This design was run with a modified .lib file in place of the original IHP SG13G2 PDK's. Gate delays, capacitances and power were changed (see the excerpt below), so these are not the results of the original IHP SG13G2. The PDK's .lef, .gds and wire RC files are unchanged.

==> src/rtl/encoder_scheduler_pkg.sv <==
// Shared step-decode codes and the channel-index width helper for the encoder scheduler.
package encoder_sched_pkg;

  // Key layout is {sa, pa, sb, pb}: current and previous synced level of each phase.
  localparam logic [3:0] STEP_UP_A = 4'b1000;
  localparam logic [3:0] STEP_UP_B = 4'b0111;
  localparam logic [3:0] STEP_DN_A = 4'b0010;
  localparam logic [3:0] STEP_DN_B = 4'b1101;

  function automatic int chw(input int n);
    return (n > 1) ? $clog2(n) : 1;
  endfunction

endpackage

==> src/rtl/encoder_scheduler_if.sv <==
// Pin/config/update bundle between the encoder scheduler and its host.
interface encoder_scheduler_if
  import encoder_sched_pkg::*;
#(
  parameter int NCH   = 3,
  parameter int WIDTH = 8
);
  localparam int CHW = chw(NCH);

  logic [NCH-1:0]       a;
  logic [NCH-1:0]       b;
  logic                 cfg_we;
  logic [CHW-1:0]       cfg_ch;
  logic [WIDTH-1:0]     cfg_inc;
  logic                 cfg_clr;
  logic [NCH*WIDTH-1:0] value;
  logic                 upd_valid;
  logic [CHW-1:0]       upd_ch;
  logic [NCH-1:0]       err;

  modport master (
    output a, b, cfg_we, cfg_ch, cfg_inc, cfg_clr,
    input  value, upd_valid, upd_ch, err
  );

  modport slave (
    input  a, b, cfg_we, cfg_ch, cfg_inc, cfg_clr,
    output value, upd_valid, upd_ch, err
  );

endinterface

==> src/rtl/encoder_scheduler_alu.sv <==
// Combinational quadrature step decode and accumulate for one channel slot.
// Define ENC_SAT_EN to clamp at the unsigned range limits instead of wrapping.
module enc_step_alu
  import encoder_sched_pkg::*;
#(
  parameter int WIDTH = 8
) (
  input  logic [3:0]       key_i,
  input  logic [WIDTH-1:0] old_i,
  input  logic [WIDTH-1:0] inc_i,
  output logic [WIDTH-1:0] new_o,
  output logic             changed_o,
  output logic             err_hit_o
);

  function automatic logic [WIDTH-1:0] add_step(input logic [WIDTH-1:0] old_v,
                                                input logic [WIDTH-1:0] inc_v);
`ifdef ENC_SAT_EN
    logic [WIDTH:0] sum;
    sum = {1'b0, old_v} + {1'b0, inc_v};
    return sum[WIDTH] ? {WIDTH{1'b1}} : sum[WIDTH-1:0];
`else
    return old_v + inc_v;
`endif
  endfunction

  function automatic logic [WIDTH-1:0] sub_step(input logic [WIDTH-1:0] old_v,
                                                input logic [WIDTH-1:0] inc_v);
`ifdef ENC_SAT_EN
    return (inc_v > old_v) ? '0 : old_v - inc_v;
`else
    return old_v - inc_v;
`endif
  endfunction

  always_comb begin
    new_o = old_i;
    case (key_i)
      STEP_UP_A, STEP_UP_B: new_o = add_step(old_i, inc_i);
      STEP_DN_A, STEP_DN_B: new_o = sub_step(old_i, inc_i);
      default:              new_o = old_i;
    endcase
  end

  // A clamped step or a zero increment leaves the value as it was; that is not an update.
  assign changed_o = (new_o != old_i);
  assign err_hit_o = (key_i[3] ^ key_i[2]) & (key_i[1] ^ key_i[0]);

endmodule

==> src/rtl/encoder_scheduler.sv <==
// Round-robin scheduler sharing one quadrature decode/accumulate datapath across NCH encoders.
// Optional ENC_SAT_EN (see enc_step_alu) turns wrap-around arithmetic into saturation.
module encoder_scheduler
  import encoder_sched_pkg::*;
#(
  parameter int NCH     = 3,
  parameter int WIDTH   = 8,
  parameter int INC_RST = 1
) (
  input  logic         clk,
  input  logic         reset,
  encoder_scheduler_if.slave bus
);
  localparam int CHW = chw(NCH);

  logic [NCH-1:0]   a_s1_q, a_s2_q, b_s1_q, b_s2_q;
  logic [NCH-1:0]   pa_q, pa_d, pb_q, pb_d;
  logic [NCH-1:0]   err_q, err_d;
  logic [WIDTH-1:0] value_q [NCH];
  logic [WIDTH-1:0] value_d [NCH];
  logic [WIDTH-1:0] inc_q   [NCH];
  logic [WIDTH-1:0] inc_d   [NCH];
  logic [CHW-1:0]   slot_q, slot_d;
  logic             upd_valid_q, upd_valid_d;
  logic [CHW-1:0]   upd_ch_q, upd_ch_d;

  logic [3:0]       key;
  logic [WIDTH-1:0] alu_new;
  logic             alu_changed, alu_err;
  logic             cfg_hit;

  assign key = {a_s2_q[slot_q], pa_q[slot_q], b_s2_q[slot_q], pb_q[slot_q]};

  enc_step_alu #(.WIDTH(WIDTH)) u_alu (
    .key_i    (key),
    .old_i    (value_q[slot_q]),
    .inc_i    (inc_q[slot_q]),
    .new_o    (alu_new),
    .changed_o(alu_changed),
    .err_hit_o(alu_err)
  );

  assign cfg_hit = bus.cfg_we && (int'(bus.cfg_ch) < NCH);

  always_comb begin
    value_d     = value_q;
    inc_d       = inc_q;
    err_d       = err_q;
    pa_d        = pa_q;
    pb_d        = pb_q;
    upd_valid_d = 1'b0;
    upd_ch_d    = upd_ch_q;
    slot_d      = (slot_q == CHW'(NCH - 1)) ? '0 : slot_q + CHW'(1);

    pa_d[slot_q] = a_s2_q[slot_q];
    pb_d[slot_q] = b_s2_q[slot_q];
    if (alu_changed) begin
      value_d[slot_q] = alu_new;
      upd_valid_d     = 1'b1;
      upd_ch_d        = slot_q;
    end
    if (alu_err) err_d[slot_q] = 1'b1;

    // Config lands after the decode so the slot step uses the old inc and a clear overrides it.
    if (cfg_hit) begin
      inc_d[bus.cfg_ch] = bus.cfg_inc;
      if (bus.cfg_clr) begin
        value_d[bus.cfg_ch] = '0;
        err_d[bus.cfg_ch]   = 1'b0;
        if (bus.cfg_ch == slot_q) begin
          upd_valid_d = 1'b0;
          upd_ch_d    = upd_ch_q;
        end
      end
    end
  end

  always_ff @(posedge clk or posedge reset) begin
    if (reset) begin
      a_s1_q      <= '0;
      a_s2_q      <= '0;
      b_s1_q      <= '0;
      b_s2_q      <= '0;
      pa_q        <= '0;
      pb_q        <= '0;
      err_q       <= '0;
      value_q     <= '{default: '0};
      inc_q       <= '{default: WIDTH'(INC_RST)};
      slot_q      <= '0;
      upd_valid_q <= 1'b0;
      upd_ch_q    <= '0;
    end else begin
      a_s1_q      <= bus.a;
      a_s2_q      <= a_s1_q;
      b_s1_q      <= bus.b;
      b_s2_q      <= b_s1_q;
      pa_q        <= pa_d;
      pb_q        <= pb_d;
      err_q       <= err_d;
      value_q     <= value_d;
      inc_q       <= inc_d;
      slot_q      <= slot_d;
      upd_valid_q <= upd_valid_d;
      upd_ch_q    <= upd_ch_d;
    end
  end

  for (genvar i = 0; i < NCH; i++) begin : g_value
    assign bus.value[i*WIDTH +: WIDTH] = value_q[i];
  end

  assign bus.upd_valid = upd_valid_q;
  assign bus.upd_ch    = upd_ch_q;
  assign bus.err       = err_q;

endmodule

==> src/flat_wrapper.sv <==
// flat-port wrapper written by rule: the top's interface ports become plain ports
module encoder_scheduler_flat import encoder_sched_pkg::*;
#(
  parameter int NCH     = 3,
  parameter int WIDTH   = 8,
  parameter int INC_RST = 1
)
  (clk, reset, bus_a, bus_b, bus_cfg_we, bus_cfg_ch, bus_cfg_inc, bus_cfg_clr, bus_value, bus_upd_valid, bus_upd_ch, bus_err);
  encoder_scheduler_if #(.NCH(NCH), .WIDTH(WIDTH)) bus_i ();
  input  logic clk;
  input  logic reset;
  input wire logic [$bits(bus_i.a)-1:0] bus_a;
  input wire logic [$bits(bus_i.b)-1:0] bus_b;
  input wire logic [$bits(bus_i.cfg_we)-1:0] bus_cfg_we;
  input wire logic [$bits(bus_i.cfg_ch)-1:0] bus_cfg_ch;
  input wire logic [$bits(bus_i.cfg_inc)-1:0] bus_cfg_inc;
  input wire logic [$bits(bus_i.cfg_clr)-1:0] bus_cfg_clr;
  output wire logic [$bits(bus_i.value)-1:0] bus_value;
  output wire logic [$bits(bus_i.upd_valid)-1:0] bus_upd_valid;
  output wire logic [$bits(bus_i.upd_ch)-1:0] bus_upd_ch;
  output wire logic [$bits(bus_i.err)-1:0] bus_err;
  assign bus_i.a = bus_a;
  assign bus_i.b = bus_b;
  assign bus_i.cfg_we = bus_cfg_we;
  assign bus_i.cfg_ch = bus_cfg_ch;
  assign bus_i.cfg_inc = bus_cfg_inc;
  assign bus_i.cfg_clr = bus_cfg_clr;
  assign bus_value = bus_i.value;
  assign bus_upd_valid = bus_i.upd_valid;
  assign bus_upd_ch = bus_i.upd_ch;
  assign bus_err = bus_i.err;
  encoder_scheduler #(.NCH(NCH), .WIDTH(WIDTH), .INC_RST(INC_RST)) u_core (.clk(clk), .reset(reset), .bus(bus_i));
endmodule
==> config.mk <==
export PLATFORM = ihp-sg13g2
export DESIGN_NAME = encoder_scheduler_flat
export DESIGN_NICKNAME = d
export VERILOG_FILES = /design/src/rtl/encoder_scheduler_pkg.sv /design/src/rtl/encoder_scheduler_if.sv /design/src/rtl/encoder_scheduler_alu.sv /design/src/rtl/encoder_scheduler.sv /design/src/flat_wrapper.sv
export SDC_FILE = /design/constraint.sdc
export NUM_CORES = 1
export LEC_CHECK = 0
export BUFFER_PORTS_ARGS = -buffer_cell sg13g2_buf_4
export CORE_MARGIN = 20
export CORE_UTILIZATION = 29
export DETAILED_ROUTE_END_ITERATION = 8
export LIB_FILES = /design/modified/sg13g2_stdcell_typ_1p20V_25C.lib
export REMOVE_ABC_BUFFERS = 1
export SLEW_MARGIN = 20
export SYNTH_ARGS = -nofsm -noshare
export SYNTH_HDL_FRONTEND = slang
export SYNTH_SLANG_ARGS = --single-unit
==> constraint.sdc <==
create_clock -name clk -period 4.3 [get_ports clk]
set_input_delay 0.86 -clock clk [delete_from_list [all_inputs] [get_ports clk]]
set_output_delay 0.86 -clock clk [all_outputs]
set_load 0.005 [all_outputs]
==> ihp-sg13g2_excerpts/config.mk <==
# Some lines of ihp-sg13g2/config.mk
# A value set with ?= is a default, which the design's own settings replace.
export DONT_USE_CELLS += \
sg13g2_lgcp_1 \
sg13g2_sighold \
sg13g2_slgcp_1 \
sg13g2_dfrbp_2
export CORE_MARGIN ?= 17.5
export PLACE_DENSITY ?= 0.65
export MIN_ROUTING_LAYER    ?= Metal2
export MAX_ROUTING_LAYER    ?= Metal5
==> ihp-sg13g2_excerpts/tech.lef <==
# Some lines of ihp-sg13g2/lef/sg13g2_tech.lef
LAYER Metal2
  TYPE ROUTING ;
  DIRECTION VERTICAL ;
  PITCH 0.48 ;
  WIDTH 0.20 ;
END Metal2
LAYER Metal3
  TYPE ROUTING ;
  DIRECTION HORIZONTAL ;
  PITCH 0.42 ;
  WIDTH 0.20 ;
END Metal3
LAYER Metal4
  TYPE ROUTING ;
  DIRECTION VERTICAL ;
  PITCH 0.48 ;
  WIDTH 0.20 ;
END Metal4
LAYER Metal5
  TYPE ROUTING ;
  DIRECTION HORIZONTAL ;
  PITCH 0.42 ;
  WIDTH 0.20 ;
END Metal5
# Some lines of ihp-sg13g2/lef/sg13g2_stdcell.lef
SITE CoreSite
  CLASS CORE ;
  SIZE 0.48 BY 3.78 ;
END CoreSite
==> ihp-sg13g2_excerpts/setRC.tcl <==
# Some lines of ihp-sg13g2/setRC.tcl
# Resistance in kohm and capacitance in pF, per um of wire. Final timing uses extracted values instead.
set_layer_rc -layer Metal2 -resistance 2.53519E-03 -capacitance 1.69121E-04
set_layer_rc -layer Metal3 -resistance 1.54329E-03 -capacitance 1.82832E-04
set_layer_rc -layer Metal4 -resistance 6.31424E-04 -capacitance 1.66454E-04
set_layer_rc -layer Metal5 -resistance 6.84051E-04 -capacitance 8.57431E-05
set_wire_rc -signal -resistance 2.07259E-03 -capacitance 1.73072E-04
set_wire_rc -clock -resistance 2.48603E-03 -capacitance 1.44812E-04
==> ihp-sg13g2_excerpts/modified/cells.lib <==
/* Modified .lib (not the original IHP SG13G2 values) */
/* Excerpt of the modified library that the flow read. It holds, for a selection of cell families,
   the type with the most total area after synthesis (run 1). Some cells of the worst setup path
   after synthesis (run 1) are included. Some of that path's arcs have their delay table, with only
   the index points near the path's slews and loads. Of an arc's conditions, only those that set its
   delay on the path are kept. Further tables are examples, with their first few index points only.
   Other cells, attributes and tables are omitted. */
/* /design/modified/sg13g2_stdcell_typ_1p20V_25C.lib (modified) */
library (sg13g2_stdcell_typ_1p20V_25C) {
  delay_model : table_lookup;
  capacitive_load_unit (1,pf);
  leakage_power_unit : "1pW";
  time_unit : "1ns";
  voltage_unit : "1V";
  nom_voltage : 1.2;
  power_lut_template (POWER_7x7ds1) {
    variable_1 : input_transition_time;
    variable_2 : total_output_net_capacitance;
  }
  lu_table_template (TIMING_DELAY_7x7ds1) {
    variable_1 : input_net_transition;
    variable_2 : total_output_net_capacitance;
  }
  power_lut_template (passive_POWER_7x1ds1) {
    variable_1 : input_transition_time;
  }
  cell (sg13g2_a21oi_1) {
    area : 9.072;
    cell_leakage_power : 117.911;
    pin (Y) {
      direction : "output";
      function : "!((A1*A2)+B1)";
    }
    pin (A1) {
      direction : "input";
      capacitance : 0.00301392;
    }
    pin (A2) {
      direction : "input";
      capacitance : 0.00304949;
    }
    pin (B1) {
      direction : "input";
      capacitance : 0.00287829;
    }
  }
  cell (sg13g2_a221oi_1) {
    area : 14.5152;
    pin (Y) {
      direction : "output";
      function : "!((A1*A2)+(B1*B2)+C1)";
      timing () {
        related_pin : "C1";
        timing_sense : negative_unate;
        timing_type : combinational;
        when : "(!A1 * !A2 * B1 * !B2)";
        cell_fall (TIMING_DELAY_7x7ds1) {
          index_1 ("0.0186, 0.0966");
          index_2 ("0.001, 0.0234");
          values ( \
            "0.0244111, 0.0743593", \
            "0.0487388, 0.119545" \
          );
        }
      }
    }
    pin (A1) {
      direction : "input";
      capacitance : 0.00296655;
    }
    pin (A2) {
      direction : "input";
      capacitance : 0.00300247;
    }
    pin (B1) {
      direction : "input";
      capacitance : 0.00292453;
    }
    pin (B2) {
      direction : "input";
      capacitance : 0.00302059;
    }
    pin (C1) {
      direction : "input";
      capacitance : 0.0028559;
    }
  }
  cell (sg13g2_and2_1) {
    area : 9.072;
    cell_leakage_power : 129.353;
    pin (X) {
      direction : "output";
      function : "(A*B)";
    }
    pin (A) {
      direction : "input";
      capacitance : 0.00205947;
    }
    pin (B) {
      direction : "input";
      capacitance : 0.00205426;
    }
  }
  cell (sg13g2_and3_2) {
    area : 12.7008;
    pin (X) {
      direction : "output";
      function : "(A*B*C)";
      timing () {
        related_pin : "C";
        timing_sense : positive_unate;
        timing_type : combinational;
        cell_rise (TIMING_DELAY_7x7ds1) {
          index_1 ("0.0186, 0.0966, 0.174");
          index_2 ("0.001, 0.0468");
          values ( \
            "0.192517, 0.329438", \
            "0.238751, 0.376099", \
            "0.273991, 0.413253" \
          );
        }
      }
    }
    pin (A) {
      direction : "input";
      capacitance : 0.00206911;
    }
    pin (B) {
      direction : "input";
      capacitance : 0.00204441;
    }
    pin (C) {
      direction : "input";
      capacitance : 0.00204755;
    }
  }
  cell (sg13g2_buf_1) {
    area : 7.2576;
    cell_leakage_power : 75.0156;
    pin (X) {
      direction : "output";
      function : "A";
    }
    pin (A) {
      direction : "input";
      capacitance : 0.00156174;
    }
  }
  cell (sg13g2_buf_4) {
    area : 14.5152;
    pin (X) {
      direction : "output";
      function : "A";
      timing () {
        related_pin : "A";
        timing_sense : positive_unate;
        timing_type : combinational;
        cell_rise (TIMING_DELAY_7x7ds1) {
          index_1 ("0.0186, 0.0966");
          index_2 ("0.001, 0.0936");
          values ( \
            "0.119049, 0.246073", \
            "0.189104, 0.318115" \
          );
        }
      }
    }
    pin (A) {
      direction : "input";
      capacitance : 0.00255448;
    }
  }
  cell (sg13g2_dfrbpq_1) {
    area : 48.9888;
    cell_leakage_power : 663.671;
    pin (Q) {
      direction : "output";
      function : "IQ";
      timing () {
        related_pin : "CLK";
        timing_sense : non_unate;
        timing_type : rising_edge;
        cell_rise (TIMING_DELAY_7x7ds1) {
          index_1 ("0.0186, 0.0966");
          index_2 ("0.001, 0.0234, 0.039");
          values ( \
            "0.171943, 0.243712, 0.291359", \
            "0.213271, 0.285672, 0.333447" \
          );
        }
      }
    }
    pin (CLK) {
      direction : "input";
      capacitance : 0.00285277;
      internal_power () {
        rise_power (passive_POWER_7x1ds1) {
          index_1 ("0.0186, 0.0966, 0.174");
          values ( \
            "0.012041, 0.0116199, 0.0116487" \
          );
        }
      }
    }
    pin (D) {
      direction : "input";
      capacitance : 0.00146221;
    }
    pin (RESET_B) {
      direction : "input";
      capacitance : 0.00523926;
    }
    ff (IQ,IQN) {
      clear : "RESET_B'";
      clocked_on : "CLK";
      next_state : "D";
    }
  }
  cell (sg13g2_inv_1) {
    area : 5.4432;
    cell_leakage_power : 46.6224;
    pin (Y) {
      direction : "output";
      function : "!(A)";
      timing () {
        related_pin : "A";
        timing_sense : negative_unate;
        timing_type : combinational;
        cell_rise (TIMING_DELAY_7x7ds1) {
          index_1 ("0.0186, 0.0966");
          index_2 ("0.001, 0.0234");
          values ( \
            "0.0267341, 0.110366", \
            "0.0517834, 0.165593" \
          );
        }
      }
    }
    pin (A) {
      direction : "input";
      capacitance : 0.00283878;
    }
  }
  cell (sg13g2_mux2_1) {
    area : 18.144;
    cell_leakage_power : 243.876;
    pin (X) {
      direction : "output";
      function : "(!S*A0)+(S*A1)";
      timing () {
        related_pin : "A0";
        timing_sense : positive_unate;
        timing_type : combinational;
        cell_fall (TIMING_DELAY_7x7ds1) {
          index_1 ("0.0186, 0.0966, 0.174");
          index_2 ("0.001, 0.0234");
          values ( \
            "0.111763, 0.197358", \
            "0.1481, 0.23495", \
            "0.175629, 0.265086" \
          );
        }
      }
      internal_power () {
        related_pin : "S";
        rise_power (POWER_7x7ds1) {
          index_1 ("0.0186, 0.0966, 0.174");
          index_2 ("0.001, 0.0234");
          values ( \
            "0.0138875, 0.0144698", \
            "0.0137477, 0.0143005", \
            "0.0137, 0.0141444" \
          );
        }
      }
    }
    pin (A0) {
      direction : "input";
      capacitance : 0.00214102;
    }
    pin (A1) {
      direction : "input";
      capacitance : 0.00222115;
    }
    pin (S) {
      direction : "input";
      capacitance : 0.00388874;
    }
  }
  cell (sg13g2_nand2_1) {
    area : 7.2576;
    cell_leakage_power : 69.8712;
    pin (Y) {
      direction : "output";
      function : "!(A*B)";
    }
    pin (A) {
      direction : "input";
      capacitance : 0.00219331;
    }
    pin (B) {
      direction : "input";
      capacitance : 0.00226337;
    }
  }
  cell (sg13g2_nand3_1) {
    area : 9.072;
    pin (Y) {
      direction : "output";
      function : "!(A*B*C)";
      timing () {
        related_pin : "B";
        timing_sense : negative_unate;
        timing_type : combinational;
        cell_fall (TIMING_DELAY_7x7ds1) {
          index_1 ("0.0186, 0.0966");
          index_2 ("0.001, 0.0234");
          values ( \
            "0.0837042, 0.29617", \
            "0.124502, 0.350212" \
          );
        }
      }
    }
    pin (A) {
      direction : "input";
      capacitance : 0.00218863;
    }
    pin (B) {
      direction : "input";
      capacitance : 0.00228721;
    }
    pin (C) {
      direction : "input";
      capacitance : 0.00226417;
    }
  }
  cell (sg13g2_nor2_1) {
    area : 7.2576;
    cell_leakage_power : 84.582;
    pin (Y) {
      direction : "output";
      function : "!(A+B)";
      timing () {
        related_pin : "A";
        timing_sense : negative_unate;
        timing_type : combinational;
        cell_rise (TIMING_DELAY_7x7ds1) {
          index_1 ("0.0186, 0.0966, 0.174");
          index_2 ("0.001, 0.0234, 0.039");
          values ( \
            "0.0557907, 0.22998, 0.349386", \
            "0.0872621, 0.271373, 0.391181", \
            "0.104362, 0.307491, 0.428827" \
          );
        }
      }
    }
    pin (A) {
      direction : "input";
      capacitance : 0.00297987;
    }
    pin (B) {
      direction : "input";
      capacitance : 0.00286068;
    }
  }
  cell (sg13g2_o21ai_1) {
    area : 9.072;
    cell_leakage_power : 103.845;
    pin (Y) {
      direction : "output";
      function : "!((A1+A2)*B1)";
      timing () {
        related_pin : "A1";
        timing_sense : negative_unate;
        timing_type : combinational;
        cell_rise (TIMING_DELAY_7x7ds1) {
          index_1 ("0.0186, 0.0966");
          index_2 ("0.001, 0.0234");
          values ( \
            "0.103604, 0.346622", \
            "0.14779, 0.39685" \
          );
        }
      }
    }
    pin (A1) {
      direction : "input";
      capacitance : 0.00320297;
    }
    pin (A2) {
      direction : "input";
      capacitance : 0.00317357;
    }
    pin (B1) {
      direction : "input";
      capacitance : 0.00304915;
    }
  }
  cell (sg13g2_or3_1) {
    area : 12.7008;
    cell_leakage_power : 140.211;
    pin (X) {
      direction : "output";
      function : "(A+B+C)";
      timing () {
        related_pin : "B";
        timing_sense : positive_unate;
        timing_type : combinational;
        cell_fall (TIMING_DELAY_7x7ds1) {
          index_1 ("0.174, 0.3294");
          index_2 ("0.001, 0.0234");
          values ( \
            "0.258667, 0.370849", \
            "0.305353, 0.422393" \
          );
        }
      }
    }
    pin (A) {
      direction : "input";
      capacitance : 0.00197161;
    }
    pin (B) {
      direction : "input";
      capacitance : 0.001921;
    }
    pin (C) {
      direction : "input";
      capacitance : 0.00182634;
    }
  }
  cell (sg13g2_xnor2_1) {
    area : 14.5152;
    cell_leakage_power : 153.866;
    pin (Y) {
      direction : "output";
      function : "!(A^B)";
      timing () {
        related_pin : "B";
        timing_sense : positive_unate;
        timing_type : combinational;
        when : "A";
        cell_fall (TIMING_DELAY_7x7ds1) {
          index_1 ("0.0186, 0.0966, 0.174, 0.3294");
          index_2 ("0.001, 0.0234, 0.039");
          values ( \
            "0.120859, 0.274159, 0.381044", \
            "0.174649, 0.332003, 0.439258", \
            "0.209577, 0.368874, 0.476092", \
            "0.259652, 0.423384, 0.530327" \
          );
        }
      }
      internal_power () {
        related_pin : "B";
        rise_power (POWER_7x7ds1) {
          index_1 ("0.0186, 0.0966");
          index_2 ("0.001, 0.0234");
          values ( \
            "0.0123297, 0.0122785", \
            "0.0118071, 0.0120514" \
          );
        }
      }
    }
    pin (A) {
      direction : "input";
      capacitance : 0.00483474;
    }
    pin (B) {
      direction : "input";
      capacitance : 0.00437595;
    }
  }
}
# results with the modified .lib
The excerpt's cells in the synthesized netlist (run 1)
{"cell_type": "dfrbpq_1", "n": 74, "area_um2": 3625.2}
{"cell_type": "mux2_1", "n": 54, "area_um2": 979.8}
{"cell_type": "xnor2_1", "n": 25, "area_um2": 362.9}
{"cell_type": "nand2_1", "n": 46, "area_um2": 333.8}
{"cell_type": "nor2_1", "n": 43, "area_um2": 312.1}
{"cell_type": "a21oi_1", "n": 30, "area_um2": 272.2}
{"cell_type": "o21ai_1", "n": 22, "area_um2": 199.6}
{"cell_type": "nand3_1", "n": 16, "area_um2": 145.2}
{"cell_type": "buf_1", "n": 18, "area_um2": 130.6}
{"cell_type": "and2_1", "n": 14, "area_um2": 127.0}
{"cell_type": "or3_1", "n": 5, "area_um2": 63.5}
{"cell_type": "a221oi_1", "n": 4, "area_um2": 58.1}
{"cell_type": "buf_4", "n": 3, "area_um2": 43.5}
{"cell_type": "inv_1", "n": 5, "area_um2": 27.2}
{"cell_type": "and3_2", "n": 1, "area_um2": 12.7}
{"cell_type": "other types (19)", "n": 79, "area_um2": 966.7}
{"cell_type": "total", "n": 439, "area_um2": 7660.0}

Worst setup path after synthesis (run 1), arc by arc
No wires, ideal clock.
{"block": "synth_launch", "path_kind": "register to register", "launch_clk_at_ns": 0.0000}
{"cell_type": "dfrbpq_1", "arc": "CLK->Q", "edge_in_out": "rise->rise", "in_slew_ns": 0.0000, "load_pF": 0.0120, "cell_delay_ns": 0.1971}
{"cell_type": "buf_16", "arc": "A->X", "edge_in_out": "rise->rise", "in_slew_ns": 0.0652, "load_pF": 0.0296, "cell_delay_ns": 0.1414}
{"cell_type": "mux2_1", "arc": "S->X", "edge_in_out": "rise->fall", "in_slew_ns": 0.0395, "load_pF": 0.0050, "cell_delay_ns": 0.1833}
{"cell_type": "mux2_1", "arc": "A0->X", "edge_in_out": "fall->fall", "in_slew_ns": 0.0472, "load_pF": 0.0015, "cell_delay_ns": 0.1271}
{"cell_type": "buf_1", "arc": "A->X", "edge_in_out": "fall->fall", "in_slew_ns": 0.0364, "load_pF": 0.0164, "cell_delay_ns": 0.1651}
{"cell_type": "nand4_1", "arc": "D->Y", "edge_in_out": "fall->rise", "in_slew_ns": 0.1000, "load_pF": 0.0027, "cell_delay_ns": 0.1165}
{"cell_type": "buf_4", "arc": "A->X", "edge_in_out": "rise->rise", "in_slew_ns": 0.0796, "load_pF": 0.0094, "cell_delay_ns": 0.1855}
{"cell_type": "nand3_1", "arc": "B->Y", "edge_in_out": "rise->fall", "in_slew_ns": 0.0499, "load_pF": 0.0082, "cell_delay_ns": 0.1702}
{"cell_type": "xnor2_1", "arc": "B->Y", "edge_in_out": "fall->fall", "in_slew_ns": 0.1616, "load_pF": 0.0109, "cell_delay_ns": 0.2744}
{"cell_type": "nand3b_1", "arc": "B->Y", "edge_in_out": "fall->rise", "in_slew_ns": 0.1540, "load_pF": 0.0021, "cell_delay_ns": 0.1145}
{"cell_type": "and3_2", "arc": "C->X", "edge_in_out": "rise->rise", "in_slew_ns": 0.0922, "load_pF": 0.0068, "cell_delay_ns": 0.2534}
{"cell_type": "and4_1", "arc": "B->X", "edge_in_out": "rise->rise", "in_slew_ns": 0.0644, "load_pF": 0.0029, "cell_delay_ns": 0.2342}
{"cell_type": "a221oi_1", "arc": "C1->Y", "edge_in_out": "rise->fall", "in_slew_ns": 0.0600, "load_pF": 0.0044, "cell_delay_ns": 0.0465}
{"cell_type": "xnor2_1", "arc": "B->Y", "edge_in_out": "fall->fall", "in_slew_ns": 0.0962, "load_pF": 0.0145, "cell_delay_ns": 0.2693}
{"cell_type": "or3_1", "arc": "B->X", "edge_in_out": "fall->fall", "in_slew_ns": 0.2031, "load_pF": 0.0030, "cell_delay_ns": 0.2775}
{"cell_type": "a21oi_1", "arc": "A2->Y", "edge_in_out": "fall->rise", "in_slew_ns": 0.0552, "load_pF": 0.0014, "cell_delay_ns": 0.0688}
{"block": "synth_path_end", "t_arrival_ns": 2.8248, "required_time_ns": 4.1564, "slack_ns": 1.3316}

# results with the modified .lib
==> impl_summary.log, run 1 <==
[metrics] Fmax achieved: 267 MHz
[metrics] cts bufs inserted: 17
[metrics] worst-path maximum fanout: 8
[metrics] pins over their fanout limit: 1
[metrics] first drt pass iteration count: 4
[metrics] wire length of the first global-routing pass: 24000 um
[metrics] Hold WS: 0.217 ns
[metrics] most numerous cell types in the synthesized netlist: sg13g2_dfrbpq_1 (74), sg13g2_mux2_1 (54), sg13g2_nand2_1 (46)
[metrics] Cells after DPL: 487
[metrics] violations in the final reports: fanout limit
[metrics] number of antenna violations at the first check in global routing: 0
[metrics] r2r setup slk: 0.55 ns
[metrics] number of buffers inserted to repair setup after CTS: 0
[metrics] Critical Path Sink Type: register
[metrics] Worst path max stage delay: 0.40 ns
[metrics] clock tree from TritonCTS: done
[metrics] number of antenna repair diodes: 0
[metrics] critical path data arrival time: 4.06 ns
[metrics] vias: 3311
[metrics] total overflow reported by the global router: 0
[metrics] headroom to the max-slew limit: 76.1%
[metrics] core area: 0.0258 mm2
[metrics] cell taking the most area after synthesis: sg13g2_dfrbpq_1
[metrics] outcome: complete, but fails checks
[metrics] combined area of the multi-input logic cells: 0.00353 mm2
[metrics] Nets: 526
[metrics] final setup fails: 0
[metrics] Core Rows: 42
[metrics] area share of the leading cell type in the synthesized netlist: 47.3%
[metrics] vias in the first global route: 3619
[metrics] setup clock skew after layout: 0.00682 ns
[metrics] CP cell instances: buf_1 -> buf_1 -> and2_1 -> a22oi_1 -> nand4_1 -> nand3_1 -> xnor2_1 -> nand3b_1 -> and3_2 -> and4_1 -> a221oi_1 -> xnor2_1 -> or3_1 -> a21oi_1
[metrics] endpoint of the worst register-to-register path: u_core.bus.value[23]
[metrics] setup repair after global routing missed its margin: false
[metrics] class of the most critical setup path: register to register
[metrics] tapcell count: 0
[metrics] leading cell type by number of instances after synthesis: sg13g2_dfrbpq_1
[metrics] post-synthesis area per instance: 17.4 um2
[metrics] power density relative to cell area: 342 mW/mm2
[metrics] amount of wire on Metal4 after detailed routing: 469 um
[metrics] Syn-to-layout area delta: 17.0%
[metrics] CTS Buffer Depth: 2
[metrics] path depth of the worst reg2reg path: 14
[metrics] number of distinct standard cells referenced by the synthesized netlist: 34
[metrics] Metal3 Wirelength: 6960 um
[metrics] startpoint types: register
[metrics] cell count after synthesis: 439
[metrics] Boundary Pins: 50
[metrics] Die ar.: 0.0410 mm2
[metrics] highest ir drop seen on vdd: 5.84 mV
[metrics] Leakage Power: 780 nW
[metrics] number of max-cap violations: 0
[metrics] clock root cell: sg13g2_buf_8
[metrics] wire per inst: 29.4 um
[metrics] Min-Delay Startpoint: u_core.a_s1_q[1]
[metrics] register area share after synthesis: 47.3%
[metrics] 1st-iter DRT viols: 143
[metrics] final instance count without filler cells: 510
[metrics] Global Route Usage Sum: 5.05%
[metrics] share of final-layout standard cells stronger than drive strength 1: 13.9%
[metrics] post-route minimum period: 3.75 ns
[metrics] source of the worst register-to-register timing path: u_core.slot_q[1]
[metrics] DRC violations left: 0
[metrics] H-Tree Level Count: 4
[metrics] half-perimeter wire length of the detailed placement result: 11900 um
[metrics] total number of clock tree sinks: 74
[metrics] initial core utilization: 29.7%
[metrics] WHS Path Cells: 0
[metrics] clock transition at the register clock pins on the worst setup and hold paths after CTS: 0.05 ns
[metrics] Synth Register Bits: 74
[metrics] Via-to-Cell Ratio: 6.49
[metrics] path class of the lowest-slack min-delay path: register to register
[metrics] Worst Max-Slew Pin Slew: 0.600 ns
[metrics] CTS hold repair buffers: 0
[metrics] dominant register cell in the synthesized netlist: sg13g2_dfrbpq_1
[metrics] area of all sequential standard cells: 0.00363 mm2
[metrics] final wirelength: 15000 um
[metrics] top post-synthesis cells by area: sg13g2_dfrbpq_1 (47%), sg13g2_mux2_1 (13%), sg13g2_xnor2_1 (4.7%), sg13g2_nand2_1 (4.4%), sg13g2_nor2_1 (4.1%)
[metrics] Final Slew Violations: 0
[metrics] Filler Cell Count: 1640
[metrics] overall die width: 203 um
[metrics] ratio of final minimum period to clock period: 87.2%
[metrics] post-cts gate resize count: 0
[metrics] pin count of the biggest net entering global routing: 17
[metrics] Routed Antenna Nets: 0
[metrics] capture endpoint of the worst hold path: u_core.a_s2_q[1]
[metrics] worst path required time: 4.61 ns
[metrics] PortBufs: 49
[metrics] setup tns final: 0 ns
[metrics] Mapped Area: 0.00766 mm2
[metrics] placer's final routability congestion estimate: 0.535
[metrics] number of hold violations in the final report: 0
[metrics] Skew-Pair Late Insertion Delay: 0.45 ns
[metrics] Metal2 WL: 7540 um
[metrics] slowest CP cell: sg13g2_xnor2_1
[metrics] warnings from Yosys: 1
[metrics] sum of internal, switching and leakage power: 3.06 mW
[metrics] vertical extent of the die: 203 um
==> routing by layer <==
layer   vias up  GRT usage [%]  share of wire [%]
Metal1     1698              -                  -
Metal2     1518           11.9                 50
Metal3       89           8.57                 46
Metal4        6         0.0536                3.1
Metal5        -              0               0.21
==> state kept, by name, indices dropped and copies added, names as in the netlist <==
| register | cells |
|---|---|
| u_core.pb_q | 3 |
| u_core.b_s1_q | 3 |
| u_core.bus.upd_ch | 2 |
| u_core.pa_q | 3 |
| u_core.a_s2_q | 3 |
| u_core.bus.err | 3 |
| u_core.slot_q | 2 |
| u_core.inc_q | 24 |
| u_core.bus.value | 24 |
| u_core.b_s2_q | 3 |
| u_core.a_s1_q | 3 |
| u_core.bus.upd_valid | 1 |
==> cell families (layout without fill, tap and decap cells) <==
| group | count (synthesis) | after routing | synth area share (%) |
|---|---|---|---|
| flip-flops | 74 | 74 | 47.3 |
| AND/OR/NAND/NOR | 164 | 164 | 18.1 |
| AO/OA/AOI/OAI | 73 | 73 | 9.47 |
| multiplexers | 55 | 55 | 13.1 |
| buffers and inverters | 44 | 115 | 6.56 |
| XOR/XNOR | 29 | 29 | 5.50 |
==> critical path: cells and delay by family, from the launching register on <==
family	cells	cell delay [ns]
AND/OR/NAND/NOR	7	1.66
XOR/XNOR	2	0.76
buffers and inverters	2	0.55
AO/OA/AOI/OAI	3	0.38
flip-flops	1	0.26
==> where the power goes <==
group | switching [mW] | internal (mW)
Clock | 0.206 | 0.892
Sequential | 0.0641 | 1.22
Combinational | 0.248 | 0.433
==> worst max-delay path by stage <==
| stage | from | to | slack, ns | depth (start not counted) |
|---|---|---|---|---|
| after floorplan | u_core.slot_q[1] | u_core.bus.value[23] | 1.05 | 12 |
| after global placement | u_core.slot_q[1] | u_core.bus.value[21] | 0.79 | 15 |
| after detailed placement | u_core.slot_q[1] | u_core.bus.value[23] | 0.60 | 15 |
| after CTS | u_core.slot_q[1] | u_core.bus.value[23] | 0.59 | 15 |
| after global routing | u_core.slot_q[1] | u_core.bus.value[23] | 0.13 | 14 |
| final | u_core.slot_q[1] | u_core.bus.value[23] | 0.55 | 14 |
==> metrics by stage <==
stage	cell area [um2]	worst slack [ns]	utilization (%)
floorplan	7210	1.05	-
finish	8960	0.551	34.8
detailed placement	8180	0.601	31.8
CTS	8960	0.587	34.8
global route	8960	0.130	34.8
global placement	8180	0.795	31.8
==> layout by cell type, fill, tap and decap left out, types with 6 or more instances in the layout <==
master            n
sg13g2_and2_1    14
sg13g2_nor2b_1   14
sg13g2_buf_4     49
sg13g2_nand2_1   46
sg13g2_dfrbpq_1  74
sg13g2_xnor2_1   25
sg13g2_nor2_1    43
sg13g2_buf_16    16
sg13g2_inv_1     11
sg13g2_nand3_1   16
sg13g2_buf_1     36
sg13g2_a21o_1     6
sg13g2_a22oi_1   11
sg13g2_mux2_1    54
sg13g2_a21oi_1   30
sg13g2_o21ai_1   22
==> cell type report <==
| class | instances | area share (%) |
|---|---|---|
| Multi-Input combinational cell | 321 | 39.4 |
| Clock buffer | 17 | 8.36 |
| Sequential cell | 74 | 40.4 |
| Timing Repair Buffer | 85 | 10.8 |
| Clock inverter | 6 | 0.364 |
| Inverter | 7 | 0.587 |
Note: power is estimated with default switching activity, not from simulation.
==> inputs of run 2 (changes only) <==
--- a/config.mk
+++ b/config.mk
@@ -6,9 +6,11 @@
 export NUM_CORES = 1
 export LEC_CHECK = 0
 export BUFFER_PORTS_ARGS = -buffer_cell sg13g2_buf_4
+export CORE_ASPECT_RATIO = 0.75
 export CORE_MARGIN = 20
 export CORE_UTILIZATION = 29
 export DETAILED_ROUTE_END_ITERATION = 8
+export GPL_ROUTABILITY_DRIVEN = 0
 export LIB_FILES = /design/modified/sg13g2_stdcell_typ_1p20V_25C.lib
 export REMOVE_ABC_BUFFERS = 1
 export SLEW_MARGIN = 20
# results with the modified .lib
==> run 2 against run 1 <==
The flow still finishes with violations (fanout limit); sequential cell count unchanged; sequential power about the same; fmax down 4.1%; register-to-register slack worse by 0.16 ns; worst hold slack better by 0.00086 ns; clock power about the same; utilization up 0.52 points; combinational power about the same; global-route usage up 0.063 points; critical path depth up 2; critical endpoint is now u_core.bus.value[7]; highest routed layer unchanged.
==> impl_summary.log, run 2 (same netlist as run 1, synthesis figures left out) <==
[metrics] Cells after DPL: 491 (was 487)
[metrics] vertical extent of the die: 181 um (was 203 um)
[metrics] share of final-layout standard cells stronger than drive strength 1: 14.4% (was 13.9%)
[metrics] clock tree from TritonCTS: done (unchanged)
[metrics] setup repair after global routing missed its margin: false (unchanged)
[metrics] pins over their fanout limit: 1 (unchanged)
[metrics] outcome: complete, but fails checks (unchanged)
[metrics] overall die width: 228 um (was 203 um)
[metrics] initial core utilization: 30.1% (was 29.7%)
[metrics] leading cell type in the layout, fill and taps excluded: sg13g2_dfrbpq_1 (unchanged)
[metrics] half-perimeter wire length of the detailed placement result: 12200 um (was 11900 um)
[metrics] amount of wire on Metal4 after detailed routing: 648 um (was 469 um)
[metrics] Via-to-Cell Ratio: 6.46 (was 6.49)
[metrics] Routed Antenna Nets: 0 (unchanged)
[metrics] minimum setup slack in the final design: 0.389 ns (was 0.551 ns)
[metrics] Global Route Usage Sum: 5.11% (was 5.05%)
[metrics] vias: 3318 (was 3311)
[metrics] number of antenna violations at the first check in global routing: 0 (unchanged)
[metrics] Worst path max stage delay: 0.41 ns (was 0.40 ns)
[metrics] Critical Path Sink Type: register (unchanged)
[metrics] power density relative to cell area: 341 mW/mm2 (was 342 mW/mm2)
[metrics] clock root cell: sg13g2_buf_8 (unchanged)
[metrics] Highest Signal Layer: Metal5 (unchanged)
[metrics] Skew-Pair Late Insertion Delay: 0.46 ns (was 0.45 ns)
[metrics] pre-CTS worst setup slack: 0.374 ns (was 0.601 ns)
[metrics] setup tns final: 0 ns (unchanged)
[metrics] number of antenna repair diodes: 0 (unchanged)
[metrics] Filler Cell Count: 1645 (was 1640)
[metrics] Leakage Power: 765 nW (was 780 nW)
[metrics] number of hold violations in the final report: 0 (unchanged)
[metrics] setup clock skew after layout: 0.00655 ns (was 0.00682 ns)
[metrics] commonest cells after routing, fill and taps aside: sg13g2_dfrbpq_1 (74), sg13g2_mux2_1 (54), sg13g2_buf_4 (49), sg13g2_nand2_1 (46), sg13g2_nor2_1 (43) (unchanged)
[metrics] number of max-cap violations: 0 (unchanged)
[metrics] Syn-to-layout area delta: 17.5% (was 17.0%)
[metrics] CTS Buffer Depth: 2 (unchanged)
[metrics] tapcell count: 0 (unchanged)
[metrics] class of the most critical setup path: register to register (unchanged)
[metrics] startpoint types: register (unchanged)
[metrics] H-Tree Level Count: 4 (unchanged)
[metrics] critical path data arrival time: 4.22 ns (was 4.06 ns)
[metrics] CTS hold repair buffers: 0 (unchanged)
[metrics] slowest CP cell: sg13g2_xnor2_1 (unchanged)
[metrics] Nets: 530 (was 526)
[metrics] PortBufs: 49 (unchanged)
[metrics] Worst Max-Slew Pin Slew: 0.475 ns (was 0.600 ns)
[metrics] Fmax achieved: 256 MHz (was 267 MHz)
[metrics] Core Rows: 36 (was 42)
[metrics] headroom to the max-slew limit: 81.0% (was 76.1%)
[metrics] final instance count without filler cells: 514 (was 510)
[metrics] CP cell instances: buf_1 -> buf_2 -> mux2_1 -> mux2_1 -> buf_1 -> buf_2 -> nor3_1 -> a21oi_1 -> nand4_1 -> a221oi_1 -> a21o_1 -> nand3_1 -> a221oi_1 -> xnor2_1 -> or3_1 -> a21oi_1 (was buf_1 -> buf_1 -> and2_1 -> a22oi_1 -> nand4_1 -> nand3_1 -> xnor2_1 -> nand3b_1 -> and3_2 -> and4_1 -> a221oi_1 -> xnor2_1 -> or3_1 -> a21oi_1)
[metrics] final wirelength: 15200 um (was 15000 um)
[metrics] clock transition at the register clock pins on the worst setup and hold paths after CTS: 0.05 ns (about the same)
[metrics] sum of internal, switching and leakage power: 3.07 mW (was 3.06 mW)
[metrics] final setup fails: 0 (unchanged)
[metrics] Metal3 Wirelength: 7480 um (was 6960 um)
[metrics] Metal2 WL: 7070 um (was 7540 um)
[metrics] total overflow reported by the global router: 0 (unchanged)
[metrics] worst path required time: 4.61 ns (about the same)
[metrics] 1st-iter DRT viols: 113 (was 143)
[metrics] vias in the first global route: 3490 (was 3619)
[metrics] wire per inst: 29.6 um (was 29.4 um)
[metrics] core area: 0.0255 mm2 (was 0.0258 mm2)
[metrics] path class of the lowest-slack min-delay path: register to register (unchanged)
[metrics] post-route minimum period: 3.91 ns (was 3.75 ns)
[metrics] Die ar.: 0.0412 mm2 (was 0.0410 mm2)
[metrics] Final Slew Violations: 0 (unchanged)
[metrics] wire length of the first global-routing pass: 24000 um (about the same)
[metrics] cts bufs inserted: 17 (unchanged)
[metrics] first drt pass iteration count: 4 (unchanged)
[metrics] worst-path maximum fanout: 8 (unchanged)
[metrics] violations in the final reports: fanout limit (unchanged)
[metrics] highest ir drop seen on vdd: 6.02 mV (was 5.84 mV)
[metrics] total number of clock tree sinks: 74 (unchanged)
[metrics] ratio of final minimum period to clock period: 90.9% (was 87.2%)
[metrics] DRC violations left: 0 (unchanged)
[metrics] pin count of the biggest net entering global routing: 17 (unchanged)
[metrics] Boundary Pins: 50 (unchanged)
-- run 2: layer usage --
| metal | track usage (%) | vias up |
|---|---|---|
| Metal1 | - | 1701 |
| Metal2 | 11.4 | 1536 |
| Metal5 | 0 | - |
| Metal3 | 9.01 | 79 |
| Metal4 | 0.264 | 2 |
-- run 2: final timing paths --
path / cells past startpoint / endpoint / slack, ns / start
setup / recovery: 16 / u_core.bus.value[7] / 0.39 / u_core.slot_q[0]
hold / removal: 0 / u_core.a_s2_q[0] / 0.22 / u_core.a_s1_q[0]
setup reg to reg: 16 / u_core.bus.value[7] / 0.39 / u_core.slot_q[0]
hold reg to reg: 0 / u_core.a_s2_q[0] / 0.22 / u_core.a_s1_q[0]
max in group asynchronous: 5 / u_core.bus.value[0] / 2.23 / reset
min in group asynchronous: 3 / u_core.a_s1_q[2] / 1.12 / reset
-- run 2: cell type report --
cell class | instances | area [um2] | area share, %
flip-flops and latches | 74 | 3630 | 40.3
multi-input cells | 321 | 3530 | 39.3
repair buffers | 89 | 1010 | 11.2
clock buffers | 17 | 749 | 8.33
inverters | 7 | 52.6 | 0.585
clock inverters | 6 | 32.7 | 0.363
-- run 2: per-stage QoR --
stage	instance area, um2	hold WS (ns)	utilization [%]
detailed placement	8220	0.205	32.3
floorplan	7210	0.203	-
global route	9000	0.219	35.3
finish	9000	0.218	35.3
CTS	9000	0.220	35.3
global placement	8220	0.205	32.3
-- run 2: worst max-delay path, delay by kind of cell, from the launching register on --
kind	cells	cell delay [ns]
muxes	2	0.31
buffers and inverters	4	1.30
and+or+nand+nor	4	0.70
xor gates and xnor gates	1	0.41
DFF	1	0.30
AOI/OAI and AO/OA	5	0.76
-- run 2: what timing repair did --
action / 4_1_cts / 5_1_grt
endpoints found under the setup margin: 0 / 6
setup buffers: 0 / 0
resized for setup: 0 / 1
-- run 2: where the power goes --
part | internal (mW) | switching (mW) | total, mW
logic | 0.434 | 0.246 | 0.680
clock network | 0.893 | 0.206 | 1.10
registers | 1.22 | 0.0667 | 1.29
total | 2.55 | 0.519 | 3.07
==> inputs of run 3 (changes only) <==
--- a/config.mk
+++ b/config.mk
@@ -16,4 +16,5 @@
 export SLEW_MARGIN = 20
 export SYNTH_ARGS = -nofsm -noshare
 export SYNTH_HDL_FRONTEND = slang
+export SYNTH_HIERARCHICAL = 1
 export SYNTH_SLANG_ARGS = --single-unit
==> constraint.sdc (replaced) <==
create_clock -name clk -period 4.71 [get_ports clk]
set_input_delay 0.942 -clock clk [delete_from_list [all_inputs] [get_ports clk]]
set_output_delay 0.942 -clock clk [all_outputs]
set_load 0.005 [all_outputs]
# results with the modified .lib
==> run 3 against run 2 <==
The flow still finishes with violations (fanout limit); register-to-register slack barely moved; global-route usage fell by 0.15 points; cell count rose by 6.4%; synthesized cell count rose by 5.2%; largest cell class unchanged; utilization rose by 0.33 points; highest routed layer is now Metal4.
==> impl_summary.log, run 3 <==
[metrics] outcome: complete, but fails checks (unchanged)
[metrics] violations in the final reports: fanout limit (unchanged)
[metrics] 1st-iter DRT viols: 147 (was 113)
[metrics] Fmax achieved: 232 MHz (was 256 MHz)
[metrics] Mapped Area: 0.00761 mm2 (was 0.00766 mm2)
[metrics] Core Rows: 36 (unchanged)
[metrics] post-route minimum period: 4.32 ns (was 3.91 ns)
[metrics] cell count after synthesis: 462 (was 439)
[metrics] minimum setup slack in the final design: 0.395 ns (was 0.389 ns)
[metrics] share of final-layout standard cells stronger than drive strength 1: 16.6% (was 14.4%)
[metrics] Nets: 563 (was 530)
[metrics] H-Tree Level Count: 4 (unchanged)
[metrics] number of distinct standard cells referenced by the synthesized netlist: 38 (was 34)
[metrics] clock root cell: sg13g2_buf_8 (unchanged)
[metrics] most numerous cell types in the synthesized netlist: sg13g2_nand2_1 (80), sg13g2_dfrbpq_1 (74), sg13g2_a21oi_1 (59) (was sg13g2_dfrbpq_1 (74), sg13g2_mux2_1 (54), sg13g2_nand2_1 (46))
[metrics] leading cell type in the layout, fill and taps excluded: sg13g2_nand2_1 (was sg13g2_dfrbpq_1)
[metrics] number of hold violations in the final report: 0 (unchanged)
[metrics] area of all sequential standard cells: 0.00363 mm2 (unchanged)
[metrics] vertical extent of the die: 180 um (was 181 um)
[metrics] final instance count without filler cells: 547 (was 514)
[metrics] top post-synthesis cells by area: sg13g2_dfrbpq_1 (48%), sg13g2_nand2_1 (7.6%), sg13g2_a21oi_1 (7.0%), sg13g2_mux2_1 (6.2%), sg13g2_o21ai_1 (4.4%) (was sg13g2_dfrbpq_1 (47%), sg13g2_mux2_1 (13%), sg13g2_xnor2_1 (4.7%), sg13g2_nand2_1 (4.4%), sg13g2_nor2_1 (4.1%))
[metrics] Routed Antenna Nets: 0 (unchanged)
[metrics] wire per inst: 27.2 um (was 29.6 um)
[metrics] clock transition at the register clock pins on the worst setup and hold paths after CTS: 0.05 ns (about the same)
[metrics] Die ar.: 0.0409 mm2 (was 0.0412 mm2)
[metrics] final setup fails: 0 (unchanged)
[metrics] number of max-cap violations: 0 (unchanged)
[metrics] Cells after DPL: 515 (was 491)
[metrics] leading cell type by number of instances after synthesis: sg13g2_nand2_1 (was sg13g2_dfrbpq_1)
[metrics] critical path data arrival time: 4.64 ns (was 4.22 ns)
[metrics] class of the most critical setup path: register to register (unchanged)
[metrics] Synth Register Bits: 74 (unchanged)
[metrics] Via-to-Cell Ratio: 6.40 (was 6.46)
[metrics] number of antenna repair diodes: 0 (unchanged)
[metrics] pin count of the biggest net entering global routing: 17 (unchanged)
[metrics] pins over their fanout limit: 1 (unchanged)
[metrics] worst path required time: 5.03 ns (was 4.61 ns)
[metrics] highest ir drop seen on vdd: 5.19 mV (was 6.02 mV)
[metrics] setup clock skew after layout: 0.00661 ns (was 0.00655 ns)
[metrics] startpoint types: register (unchanged)
[metrics] headroom to the max-slew limit: 75.8% (was 81.0%)
[metrics] initial core utilization: 30.0% (was 30.1%)
[metrics] core area: 0.0254 mm2 (was 0.0255 mm2)
[metrics] CTS Buffer Depth: 2 (unchanged)
[metrics] warnings from Yosys: 5 (was 1)
[metrics] vias: 3503 (was 3318)
[metrics] clock tree from TritonCTS: done (unchanged)
[metrics] Hold WS: 0.218 ns (about the same)
[metrics] Global Route Usage Sum: 4.96% (was 5.11%)
[metrics] path depth of the worst reg2reg path: 15 (was 16)
[metrics] worst-path maximum fanout: 8 (unchanged)
[metrics] wire length of the first global-routing pass: 23500 um (was 24000 um)
[metrics] register area share after synthesis: 47.6% (was 47.3%)
[metrics] vias in the first global route: 3625 (was 3490)
[metrics] ratio of final minimum period to clock period: 91.6% (was 90.9%)
[metrics] Skew-Pair Late Insertion Delay: 0.46 ns (about the same)
[metrics] Syn-to-layout area delta: 19.0% (was 17.5%)
[metrics] CTS hold repair buffers: 0 (unchanged)
[metrics] Leakage Power: 761 nW (was 765 nW)
[metrics] power density relative to cell area: 298 mW/mm2 (was 341 mW/mm2)
[metrics] Critical Path Sink Type: register (unchanged)
[metrics] tapcell count: 0 (unchanged)
[metrics] total number of clock tree sinks: 74 (unchanged)
[metrics] cts bufs inserted: 17 (unchanged)
[metrics] Boundary Pins: 50 (unchanged)
[metrics] first drt pass iteration count: 4 (unchanged)
[metrics] PortBufs: 49 (unchanged)
[metrics] overall die width: 227 um (was 228 um)
[metrics] number of antenna violations at the first check in global routing: 0 (unchanged)
[metrics] cell taking the most area after synthesis: sg13g2_dfrbpq_1 (unchanged)
[metrics] dominant register cell in the synthesized netlist: sg13g2_dfrbpq_1 (unchanged)
[metrics] combined area of the multi-input logic cells: 0.00352 mm2 (was 0.00353 mm2)
[metrics] Filler Cell Count: 1614 (was 1645)
[metrics] final wirelength: 14900 um (was 15200 um)
[metrics] Final Slew Violations: 0 (unchanged)
[metrics] DRC violations left: 0 (unchanged)
[metrics] Worst Max-Slew Pin Slew: 0.606 ns (was 0.475 ns)
[metrics] total overflow reported by the global router: 0 (unchanged)
[metrics] pre-CTS worst setup slack: 0.206 ns (was 0.374 ns)
[metrics] post-synthesis area per instance: 16.5 um2 (was 17.4 um2)
[metrics] half-perimeter wire length of the detailed placement result: 11700 um (was 12200 um)
[metrics] path class of the lowest-slack min-delay path: register to register (unchanged)
[metrics] area share of the leading cell type in the synthesized netlist: 47.6% (was 47.3%)
[metrics] WHS Path Cells: 0 (unchanged)
[metrics] commonest cells after routing, fill and taps aside: sg13g2_nand2_1 (77), sg13g2_dfrbpq_1 (74), sg13g2_a21oi_1 (59), sg13g2_buf_4 (49), sg13g2_buf_1 (41) (was sg13g2_dfrbpq_1 (74), sg13g2_mux2_1 (54), sg13g2_buf_4 (49), sg13g2_nand2_1 (46), sg13g2_nor2_1 (43))
-- run 3: through the flow --
stage / instance area, um2 / util [%] / power [mW] / setup TNS [ns]
2_1_floorplan: 7210 / - / 1.46 / 0
3_3_place_gp: 8200 / 32.3 / 1.68 / 0
3_5_place_dp: 8200 / 32.3 / 1.69 / 0
4_1_cts: 8980 / 35.3 / 2.70 / 0
5_1_grt: 9060 / 35.7 / 2.80 / -0.573
6_report: 9060 / 35.7 / 2.70 / 0
-- run 3: kinds of logic (layout without fill, tap and decap cells) --
logic type | after synthesis | count (layout) | share of synthesized area (%)
flip-flops | 74 | 74 | 47.6
XOR/XNOR | 21 | 21 | 4.00
buffers and inverters | 48 | 133 | 6.39
multiplexers | 30 | 30 | 7.49
AO/OA/AOI/OAI | 110 | 110 | 13.9
AND/OR/NAND/NOR | 179 | 179 | 20.6
-- run 3: critical path, cell delays in order (launching register included) --
cell and delay (ns):
sg13g2_dfrbpq_1 0.24, sg13g2_buf_2 0.23, sg13g2_buf_1 0.29, sg13g2_o21ai_1 0.57
sg13g2_inv_1 0.29, sg13g2_o21ai_1 0.28, sg13g2_a21oi_1 0.12, sg13g2_a221oi_1 0.33
sg13g2_a221oi_1 0.16, sg13g2_o21ai_1 0.35, sg13g2_a21oi_1 0.15, sg13g2_xnor2_1 0.21
sg13g2_a21oi_1 0.27, sg13g2_buf_1 0.28, sg13g2_and3_2 0.29, sg13g2_o21ai_1 0.11
-- run 3: per-layer routing --
metal | wire [um] | global-route usage, %
Metal5 | 0 | 0
Metal4 | 464 | 0.0425
Metal3 | 7170 | 8.97
Metal2 | 7230 | 11.0
-- run 3: final timing paths --
kind	from	to	slack (ns)
hold reg to reg	u_core/b_s1_q[0]	u_core/b_s2_q[0]	0.22
hold / removal	u_core/b_s1_q[0]	u_core/b_s2_q[0]	0.22
setup / recovery	u_core/slot_q[0]	u_core/bus.upd_ch[0]	0.39
min in group asynchronous	reset	u_core/a_s1_q[1]	0.93
max in group asynchronous	reset	u_core/inc_q[1]	2.52
setup reg to reg	u_core/slot_q[0]	u_core/bus.upd_ch[0]	0.39
-- run 3: cell type report --
class	instances	share of cell area, %
flip-flops and latches	74	40.0
multi-input cells	340	38.8
repair buffers	95	11.6
clock buffers	17	8.27
inverters	15	0.901
clock inverters	6	0.361
-- run 3: power by group --
part           internal, mW  switching, mW
clock network         0.816          0.188
registers              1.09         0.0465
logic                 0.335          0.225
total                  2.24          0.459
-- run 3: repair_timing --
action | in CTS | in global routing
setup buffers | 0 | 9
resized for setup | 0 | 5
setup endpoints to repair | 0 | 27
